==> config.mk <==
export PLATFORM = asap7
export DESIGN_NAME = wbxbc_rr_arbiter
export DESIGN_NICKNAME = d
export VERILOG_FILES = /design/src/rtl/wbxbc_arb_pkg.sv /design/src/rtl/wbxbc_rr_prio.sv /design/src/rtl/wbxbc_rr_arbiter.sv
export SDC_FILE = /design/constraint.sdc
export NUM_CORES = 1
export LEC_CHECK = 0
export BUFFER_PORTS_ARGS = -buffer_cell BUFx2_ASAP7_75t_R
export CELL_PAD_IN_SITES_DETAIL_PLACEMENT = 2
export CELL_PAD_IN_SITES_GLOBAL_PLACEMENT = 2
export CORE_UTILIZATION = 16
export CORNER = TC
export DETAILED_ROUTE_END_ITERATION = 12
export PLACE_DENSITY_LB_ADDON = 0.1
export SYNTH_ARGS = -nofsm -noshare
export SYNTH_HDL_FRONTEND = slang
export SYNTH_HIERARCHICAL = 1
export SYNTH_MINIMUM_KEEP_SIZE = 0
export SYNTH_SLANG_ARGS = --single-unit
==> constraint.sdc <==
# times in ps, capacitances in fF
create_clock -name clk_i -period 485 [get_ports clk_i]
set_clock_uncertainty 15 [all_clocks]
set_input_delay 48.5 -clock clk_i [delete_from_list [all_inputs] [get_ports clk_i]]
set_output_delay 48.5 -clock clk_i [all_outputs]
set_load 2 [all_outputs]
==> src/rtl/wbxbc_arb_pkg.sv <==
// Shared sizing helpers and types for the Wishbone crossbar round-robin arbiter.
package wbxbc_arb_pkg;

  localparam int unsigned MAX_N = 16;

  // Fixed-width working request vector; narrower arbiters zero-pad into it.
  typedef logic [MAX_N-1:0] req_vec_t;

  function automatic int unsigned idx_width(input int unsigned n);
    return (n < 2) ? 1 : $clog2(n);
  endfunction

endpackage

==> src/rtl/wbxbc_rr_prio.sv <==
// Round-robin priority pick: first requester after 'last' in ascending order with wrap.
module wbxbc_rr_prio
  import wbxbc_arb_pkg::*;
#(
  parameter int N  = 4,
  parameter int IW = idx_width(N)
) (
  input  logic [N-1:0]  req,
  input  logic [IW-1:0] last,
  output logic [N-1:0]  pick,
  output logic [IW-1:0] pick_idx,
  output logic          any
);

  req_vec_t   req_pad;
  req_vec_t   pick_pad;
  logic [3:0] pos;
  logic       found;

  // Offsets 1..N visit last+1 first and the previous owner last.
  always_comb begin
    req_pad         = '0;
    req_pad[N-1:0]  = req;
    pick_pad        = '0;
    pick_idx        = '0;
    pos             = '0;
    found           = 1'b0;
    for (int off = 1; off <= N; off++) begin
      pos = 4'((int'(last) + off) % N);
      if (!found && req_pad[pos]) begin
        found         = 1'b1;
        pick_pad[pos] = 1'b1;
        pick_idx      = IW'(pos);
      end
    end
  end

  assign pick = pick_pad[N-1:0];
  assign any  = |req;

endmodule

==> src/rtl/wbxbc_rr_arbiter.sv <==
// Round-robin Wishbone pipelined target-port arbiter with LOCK; grant is registered,
// the datapath is muxed combinationally on that grant.
module wbxbc_rr_arbiter
  import wbxbc_arb_pkg::*;
#(
  parameter int N         = 4,
  parameter int ADR_WIDTH = 16,
  parameter int DAT_WIDTH = 16,
  parameter int SEL_WIDTH = 2
) (
  input  logic                   clk_i,
  input  logic                   sync_rst_i,
  input  logic [N-1:0]           itr_cyc_i,
  input  logic [N-1:0]           itr_stb_i,
  input  logic [N-1:0]           itr_we_i,
  input  logic [N-1:0]           itr_lock_i,
  input  logic [N*ADR_WIDTH-1:0] itr_adr_i,
  input  logic [N*DAT_WIDTH-1:0] itr_dat_i,
  input  logic [N*SEL_WIDTH-1:0] itr_sel_i,
  output logic [N-1:0]           itr_ack_o,
  output logic [N-1:0]           itr_err_o,
  output logic [N-1:0]           itr_rty_o,
  output logic [N-1:0]           itr_stall_o,
  output logic [DAT_WIDTH-1:0]   itr_dat_o,
  output logic                   tgt_cyc_o,
  output logic                   tgt_stb_o,
  output logic                   tgt_we_o,
  output logic                   tgt_lock_o,
  output logic [ADR_WIDTH-1:0]   tgt_adr_o,
  output logic [DAT_WIDTH-1:0]   tgt_dat_o,
  output logic [SEL_WIDTH-1:0]   tgt_sel_o,
  input  logic                   tgt_ack_i,
  input  logic                   tgt_err_i,
  input  logic                   tgt_rty_i,
  input  logic                   tgt_stall_i,
  input  logic [DAT_WIDTH-1:0]   tgt_dat_i,
  output logic [N-1:0]           gnt_o
);

  localparam int IW = idx_width(N);

  logic [N-1:0]  gnt_reg;
  logic [IW-1:0] last_reg;
  logic [N-1:0]  pick;
  logic [IW-1:0] pick_idx;
  logic          any;
  logic          hold;

  wbxbc_rr_prio #(.N(N), .IW(IW)) u_prio (
    .req      (itr_cyc_i),
    .last     (last_reg),
    .pick     (pick),
    .pick_idx (pick_idx),
    .any      (any)
  );

  // LOCK alone keeps the tenure, so a locked owner can re-raise CYC without arbitration.
  assign hold = |(gnt_reg & (itr_cyc_i | itr_lock_i));

  always_ff @(posedge clk_i) begin
    if (sync_rst_i) begin
      gnt_reg  <= '0;
      last_reg <= IW'(N - 1);
    end else if (!hold) begin
      gnt_reg <= pick;
      if (any) begin
        last_reg <= pick_idx;
      end
    end
  end

  assign gnt_o = gnt_reg;

  assign tgt_cyc_o  = ~sync_rst_i & (|(gnt_reg & itr_cyc_i));
  assign tgt_stb_o  = ~sync_rst_i & (|(gnt_reg & itr_stb_i));
  assign tgt_lock_o = ~sync_rst_i & (|(gnt_reg & itr_lock_i));

  // One-hot grant makes an OR of masked slices a mux; idle yields all zeros.
  always_comb begin
    tgt_we_o  = 1'b0;
    tgt_adr_o = '0;
    tgt_dat_o = '0;
    tgt_sel_o = '0;
    for (int k = 0; k < N; k++) begin
      if (gnt_reg[k]) begin
        tgt_we_o  = tgt_we_o  | itr_we_i[k];
        tgt_adr_o = tgt_adr_o | itr_adr_i[k*ADR_WIDTH +: ADR_WIDTH];
        tgt_dat_o = tgt_dat_o | itr_dat_i[k*DAT_WIDTH +: DAT_WIDTH];
        tgt_sel_o = tgt_sel_o | itr_sel_i[k*SEL_WIDTH +: SEL_WIDTH];
      end
    end
  end

  assign itr_ack_o   = sync_rst_i ? '0 : (gnt_reg & {N{tgt_ack_i}});
  assign itr_err_o   = sync_rst_i ? '0 : (gnt_reg & {N{tgt_err_i}});
  assign itr_rty_o   = sync_rst_i ? '0 : (gnt_reg & {N{tgt_rty_i}});
  assign itr_stall_o = ~gnt_reg | (gnt_reg & {N{tgt_stall_i}});
  assign itr_dat_o   = tgt_dat_i;

endmodule

After elaboration in Yosys (flattened, before gate mapping) --
Cells that the tools add are included. Widths: inputs -> output; s select.
Word-level totals: output and inout port bits 74, bits in registers 6, logic and storage cells 115, input bits 174
Cells by class: bitwise gates (word level) 35, mux-type cells 46, reduce and logical (&&, ||, !) cells 20, $lt $le $gt $ge 8, $add $sub $neg 4
Operators by type and width (number):
- $mux 16 | 8
- $or 16x16->16 | 6
- $and 4x4->4 | 8
- $mux 4 | 7
- $lt 4x5->1 const B | 4
- $or 4x4->4 | 5
- $reduce_or 4->1 | 5
- $ge 4x1->1 const B | 4
- $mux 2 | 8
- $mux 1 | 15
- $bmux 1 s3 | 4
- $demux 1 s3 | 4
- $reduce_or 2->1 | 4
- $logic_and 1x1->1 | 7
- $or 2x2->2 | 3
- $add 2x1->2 const B | 2
- $add 2x2->2 const B | 2
- $and 1x1->1 const A | 4
- $not 4->4 | 1
- $and 1x1->1 | 3
- $logic_not 1->1 | 3
- $or 1x1->1 | 3
- $not 1->1 | 2
- $reduce_and 2->1 | 1

Logic depth before layout (Yosys ltp) --
Gate-level depths: netlist of the first run.
depth after elaboration 15, gate-level depth with buffers 8, depth with buffers taken out 7

Modules after synthesis --
Netlist of the first run, hierarchy kept.
Modules (own cells, without submodules):
- wbxbc_rr_arbiter | area an instance 18.808 um^2, sequential area each 1.750 um^2, times used 1, cells each 162
- wbxbc_rr_prio | area an instance 3.135 um^2, sequential area each 0.000 um^2, times used 1, cells each 32

Least setup slack after synthesis of the first run --
OpenSTA, ideal clock, no wires.
kind reg-to-output, start reg gnt_reg[2], in the netlist gnt_o[2], end out tgt_adr_o[13], path buffers 2, setup slack 225.5 ps, data required time 421.5 ps, cell stages (with the launch flop) 6, data arrival time 196.0 ps, cell sequence DFFHQNx1 INVx2 BUFx2 BUFx2 AO22x1 AO221x1
On the way: cells in the longest elaborated chain, start to end 3
Ends and longest elaborated chain:
- start: declaration | RTL line wbxbc_rr_arbiter.sv:42 | logic [N-1:0] gnt_reg;
- start signal: assignment | RTL line wbxbc_rr_arbiter.sv:65 | gnt_reg <= pick;
- $mux 16 (*) | RTL line wbxbc_rr_arbiter.sv:85 | if (gnt_reg[k]) begin
- $or 16x16->16 | RTL line wbxbc_rr_arbiter.sv:87 | tgt_adr_o = tgt_adr_o | itr_adr_i[k*ADR_WIDTH +: ADR_WIDTH];
- $mux 16 (*) | RTL line wbxbc_rr_arbiter.sv:85
- end: declaration | RTL line wbxbc_rr_arbiter.sv:29 | output logic [ADR_WIDTH-1:0] tgt_adr_o,
Every way passes the cells marked *; elsewhere a longest branch is shown, timed or not.

Worst setup path in the final report of the first run --
start reg gnt_reg[1], in the netlist gnt_o[1], end out tgt_dat_o[4]
On the way: cells in the longest elaborated chain, start to end 5
Ends and longest elaborated chain:
- $mux 16 (*) | RTL line wbxbc_rr_arbiter.sv:85
- $or 16x16->16 | RTL line wbxbc_rr_arbiter.sv:88 | tgt_dat_o = tgt_dat_o | itr_dat_i[k*DAT_WIDTH +: DAT_WIDTH];
- $mux 16 (*) | RTL line wbxbc_rr_arbiter.sv:85
- $or 16x16->16 | RTL line wbxbc_rr_arbiter.sv:88
- $mux 16 (*) | RTL line wbxbc_rr_arbiter.sv:85
- end: declaration | RTL line wbxbc_rr_arbiter.sv:30 | output logic [DAT_WIDTH-1:0] tgt_dat_o,
Marks and branches as above.

==> flow_summary.yaml, run 1 <==
clocking:
  postCtsHoldBufs: 0
  clk_pin_slew_ps: 12
  clockRootBuffer: "BUFx4"
  cts_tree: "built"
  cts_resized: 0
  cts.path.max_buffers: 2
  postCtsSetupBuffers: 0
  cts_made_buffers: 3
  worstSkewPairLatency_ps: 45
  clkSinkCount: 6
  h-tree-depth: 1
setup_path:
  critical_path.max_fanout: 39
  critical_path.endpoint_type: "output port"
  worstPathCellList: "INVx2 > AO22x1 > AO221x1 > BUFx2"
  arrival_ps: 281
  crit_path_top_delay_cell: "DFFHQNx1"
  slowest_delay_ps: 67
  crit_type: "reg -> out"
  critPathLaunchType: "register"
  crit_buf_inv: 2
  crit_required_ps: 422
  critPathTopFamily: "compound AO/OA/AOI/OAI gates"
power:
  switching_share_pct: 46.9
  clkPwrFrac_pct: 4.0
  worst_ir_drop_vdd_v: 0.00181
  p_sw_uw: 188
  p_int_uw: 213
  seq_power_share_pct: 9.0
  p_comb_share_pct: 87.0
  total_leakage_power_uw: 0.0301
  p_per_area_mw_per_mm2: 10600
die:
  start_util_pct: 16.2
  pin_count: 248
  die_w_um: 13.7
  die_area_um2: 188
  die_h_um: 13.7
  coreArea_um2: 135
  rows: 43
route:
  wl_um: 1270
  antenna_left: 0
  num_vias: 3020
  firstDrtPassIters: 4
  route.detailed.drc: 0
  dr_wl_m3_um: 466
  wl_m4_um: 153
  drt-m2-wl_um: 480
  avgRoutedWirePerCell_um: 2.74
  vias_per_cell: 6.52
  first_iter_violations: 100
synthesis:
  synth_seq_area_share_pct: 7.97
  synth.most_common_cell: "AO22x1"
  synth_compound_area_share_pct: 63.2
  yosys_register_bits: 6
  synth_cells: 194
  ys_warn_count: 33
  syn_area_um2: 21.9
  synth_comb_area_leader: "compound AO/OA/AOI/OAI gates"
  synthTopCellsByCount: "41 x AO22x1, 35 x AO221x1, 33 x BUFx2"
  ys_types: 24
  synth_xor_area_share_pct: 0
  synthAdderAreaFrac_pct: 0
  yosys.area_share.simple_pct: 13.5
  async_flop_share_pct: 0
  synth_area_leaders: "AO22x1 25%, AO221x1 23%, BUFx2 11%"
  synth_top_area_share_pct: 24.5
  synth.largest_area_cell: "AO22x1"
  syn_nets: 368
  avgSynthCellArea_um2: 0.113
  synth_top_flop_cell: "DFFHQNx1"
layout:
  nets: 553
  area.growth.synth_to_final_pct: 72.0
  fillCellCount: 845
  drive_above_1_share_pct: 69.0
  diodes: 0
  largest_reg_flops: 4
  utilization_pct: 27.9
global_route:
  grt.overflow.total: 0
  grt_max_degree: 40
  grt_use_total_pct: 7.76
  grt_pass1_wl_um: 1820
  grt_pass1_vias: 3005
sta:
  rsz0062_at_grt: "false"
  fin_setup_tns_ps: 0
  hold_viol_final: 0
  period_needed_ps: 344
  max-slew-margin-rel_pct: 58.3
  fmax_mhz: 2910
  fin_crit_sh_pct: 71.0
  finalSetupViolCount: 0
  worst_slew_pin_slew_ps: 133
  drv_slew: 0
  hold_ws_ps: 22.6
place:
  gp_congestion: 0.583
  hpwl_um: 1050
  port_buffers: 215
job:
  cap_viol_max_count: 0
run_status:
  status: "completed"
hold_path:
  hp-class: "in -> reg"
-- power by group through the flow --
stage / Sequential [µW] / Clock, µW / Combinational, µW
final: 36.1 / 16.2 / 349
after global routing: 36.7 / 17.3 / 370
after CTS: 36.3 / 16.6 / 355
after detailed placement: 36.6 / 0 / 355
after global placement: 36.3 / 0 / 355
after floorplan: 35.8 / 0 / 250
-- final timing paths --
kind | from | end | depth (start not counted) | slack, ps
worst min-delay path | sync_rst_i | last_reg[1] | 2 | 23
worst max register to register | gnt_o[3] | last_reg[1] | 5 | 142
worst max-delay path | gnt_o[1] | tgt_dat_o[4] | 4 | 141
worst min register to register | last_reg[0] | last_reg[0] | 2 | 58
-- cells by family (layout without fill, tap and decap cells) --
kind of cell | count (synthesis) | after routing
AO/OA/AOI/OAI | 106 | 106
flip-flops | 6 | 6
buffers and inverters | 49 | 232
AND/OR/NAND/NOR | 33 | 33
-- cells in the final DEF, fill, tap and decap left out, drive strengths merged, types with 2 or more instances in the layout --
cell / instances
AO221: 35
OR3: 3
OA21: 9
AO22: 43
NOR2: 5
BUF: 218
AO21: 7
INV: 14
OA211: 4
AO32: 2
NAND2: 5
OR2: 5
DFFHQN: 6
OAI21: 3
AND2: 14
-- metal layers --
metal	track usage [%]	part of all wire, %
M4	3.98	12
M6	0.100	0
M7	0	0
M3	12.9	37
M5	5.97	13
M2	15.8	38
-- area by class of cell --
type / count / area, µm² / share of cell area, %
repair buffers: 215 / 15.7 / 41.5
flip-flops and latches: 6 / 1.75 / 4.64
clock buffers: 3 / 0.306 / 0.811
well taps: 86 / 2.51 / 6.65
multi-input cells: 139 / 16.8 / 44.6
inverters: 14 / 0.671 / 1.78
-- metrics by stage --
step | cell area [µm²] | power [µW] | worst slack (ps) | cells
finish | 37.7 | 401 | 141 | 463
global route | 37.7 | 424 | 124 | 463
CTS | 37.7 | 408 | 142 | 463
detailed placement | 37.4 | 391 | 145 | 460
global placement | 37.4 | 391 | 147 | 460
floorplan | 21.9 | 286 | 225 | 194
(Power assumes the default switching activity.)
==> inputs of run 2 (changes only) <==
CORE_UTILIZATION = 15   (was 16)
clock period = 320 ps   (was 485 ps; I/O delays follow)
==> flow_summary.yaml, run 2 (synthesis results as in run 1) <==
setup_path:
  critPathTopFamily: "buffers and inverters"
  crit_buf_inv: 3
  crit_path_top_delay_cell: "DFFHQNx1"
  critPathLaunchType: "register"
  slowest_delay_ps: 62
  arrival_ps: 263
  critical_path.endpoint_type: "output port"
  worstPathCellList: "INVx2 > BUFx4f > AO22x1 > AO221x1 > BUFx2"
  crit_type: "reg -> out"
  critical_path.max_fanout: 33
  crit_required_ps: 273
power:
  finalPower_uw: 639
  worst_ir_drop_vdd_v: 0.00219
  total_leakage_power_uw: 0.0320
  p_per_area_mw_per_mm2: 16500
place:
  port_buffers: 215
  gp_congestion: 0.585
  dpl-instance-area_um2: 38.0
  dp.cells: 468
  hpwl_um: 1100
clocking:
  cts_made_buffers: 3
  clkSinkCount: 6
  clk_pin_slew_ps: 11
  clockRootBuffer: "BUFx4"
  cts.path.max_buffers: 2
  postCtsHoldBufs: 0
  cts_tree: "built"
  h-tree-depth: 1
  worstSkewPairLatency_ps: 45
global_route:
  grt.overflow.total: 0
  grt_max_degree: 34
  grt_pass1_wl_um: 1820
  grt_pass1_vias: 3057
  grt_use_total_pct: 7.39
sta:
  hold_viol_final: 0
  finalSetupViolCount: 0
  fin_crit_sh_pct: 96.8
  drv_slew: 0
  worst_slew_pin_slew_ps: 100
  hold_ws_ps: 8.01
  rsz0062_at_grt: "false"
  fmax_mhz: 3230
  max-slew-margin-rel_pct: 68.6
  period_needed_ps: 310
  fin_setup_tns_ps: 0
die:
  coreArea_um2: 143
  die_h_um: 14.1
  die_area_um2: 199
  rows: 44
  start_util_pct: 15.3
  die_w_um: 14.1
  pin_count: 248
route:
  dr.max_layer_used: "M6"
  drt-m2-wl_um: 447
  antenna_left: 0
  vias_per_cell: 6.49
  wl_um: 1280
  num_vias: 3084
  route.detailed.drc: 0
  wl_m4_um: 166
  avgRoutedWirePerCell_um: 2.70
  first_iter_violations: 124
  firstDrtPassIters: 4
  dr_wl_m3_um: 502
layout:
  diodes: 0
  layout_commonest_cell: "BUFx2"
  fillCellCount: 880
  stdcell_area_um2: 38.8
  drive_above_1_share_pct: 69.8
  final_cell_mix: "215 x BUFx2, 41 x AO22x1, 35 x AO221x1"
  nets: 563
  multi_input_area_um2: 16.8
  seq_area_um2: 1.75
  largest_reg_flops: 4
  area.growth.synth_to_final_pct: 77.0
  post_layout_nonfiller_instances: 475
run_status:
  status: "completed"
job:
  cap_viol_max_count: 0
hold_path:
  hp-class: "in -> reg"
## run 2: cell types whose count changed in the layout (fill, tap and decap cells not counted), sizes merged
cell,change
BUF,+10
## run 2: area by class of cell
type / instances / area share [%]
multi-input combinational: 139 / 43.3
sequential: 6 / 4.50
timing repair buffer: 225 / 43.1
clock buffer: 3 / 0.788
tap: 88 / 6.61
inverter: 14 / 1.73
## run 2: metrics by stage
| step | util [%] | setup WS (ps) |
|---|---|---|
| final | 27.2 | 10.2 |
| after global routing | 27.2 | 0.650 |
| after CTS | 27.0 | 2.09 |
| after detailed placement | 26.6 | 33.8 |
| after global placement | 26.6 | 37.1 |
| after floorplan | - | 72.2 |
## run 2: what timing repair did
item                       in CTS  in global routing
gates resized for setup         5                  3
setup endpoints to repair      32                 25
setup buffers                   2                  2
## run 2: final timing paths
| check | slack (ps) | from | depth (start not counted) | endpoint |
|---|---|---|---|---|
| setup / recovery | 10 | gnt_o[1] | 5 | tgt_adr_o[12] |
| hold / removal | 8 | sync_rst_i | 2 | last_reg[0] |
| setup reg to reg | 46 | gnt_o[1] | 5 | last_reg[0] |
| hold reg to reg | 59 | last_reg[0] | 2 | last_reg[0] |
## run 2: layer usage
layer | GRT usage [%] | up-vias
M4 | 3.38 | 156
M5 | 4.73 | 6
M3 | 13.1 | 273
M1 | - | 1154
M6 | 0.131 | 0
M2 | 15.2 | 1495
M7 | 0 | -
## run 2: power breakdown
part	internal, µW	switching [µW]	leakage, µW
Clock	16.7	7.75	0.000358
Combinational	287	277	0.0303
Sequential	41.8	8.60	0.00135
Total	345	294	0.0320
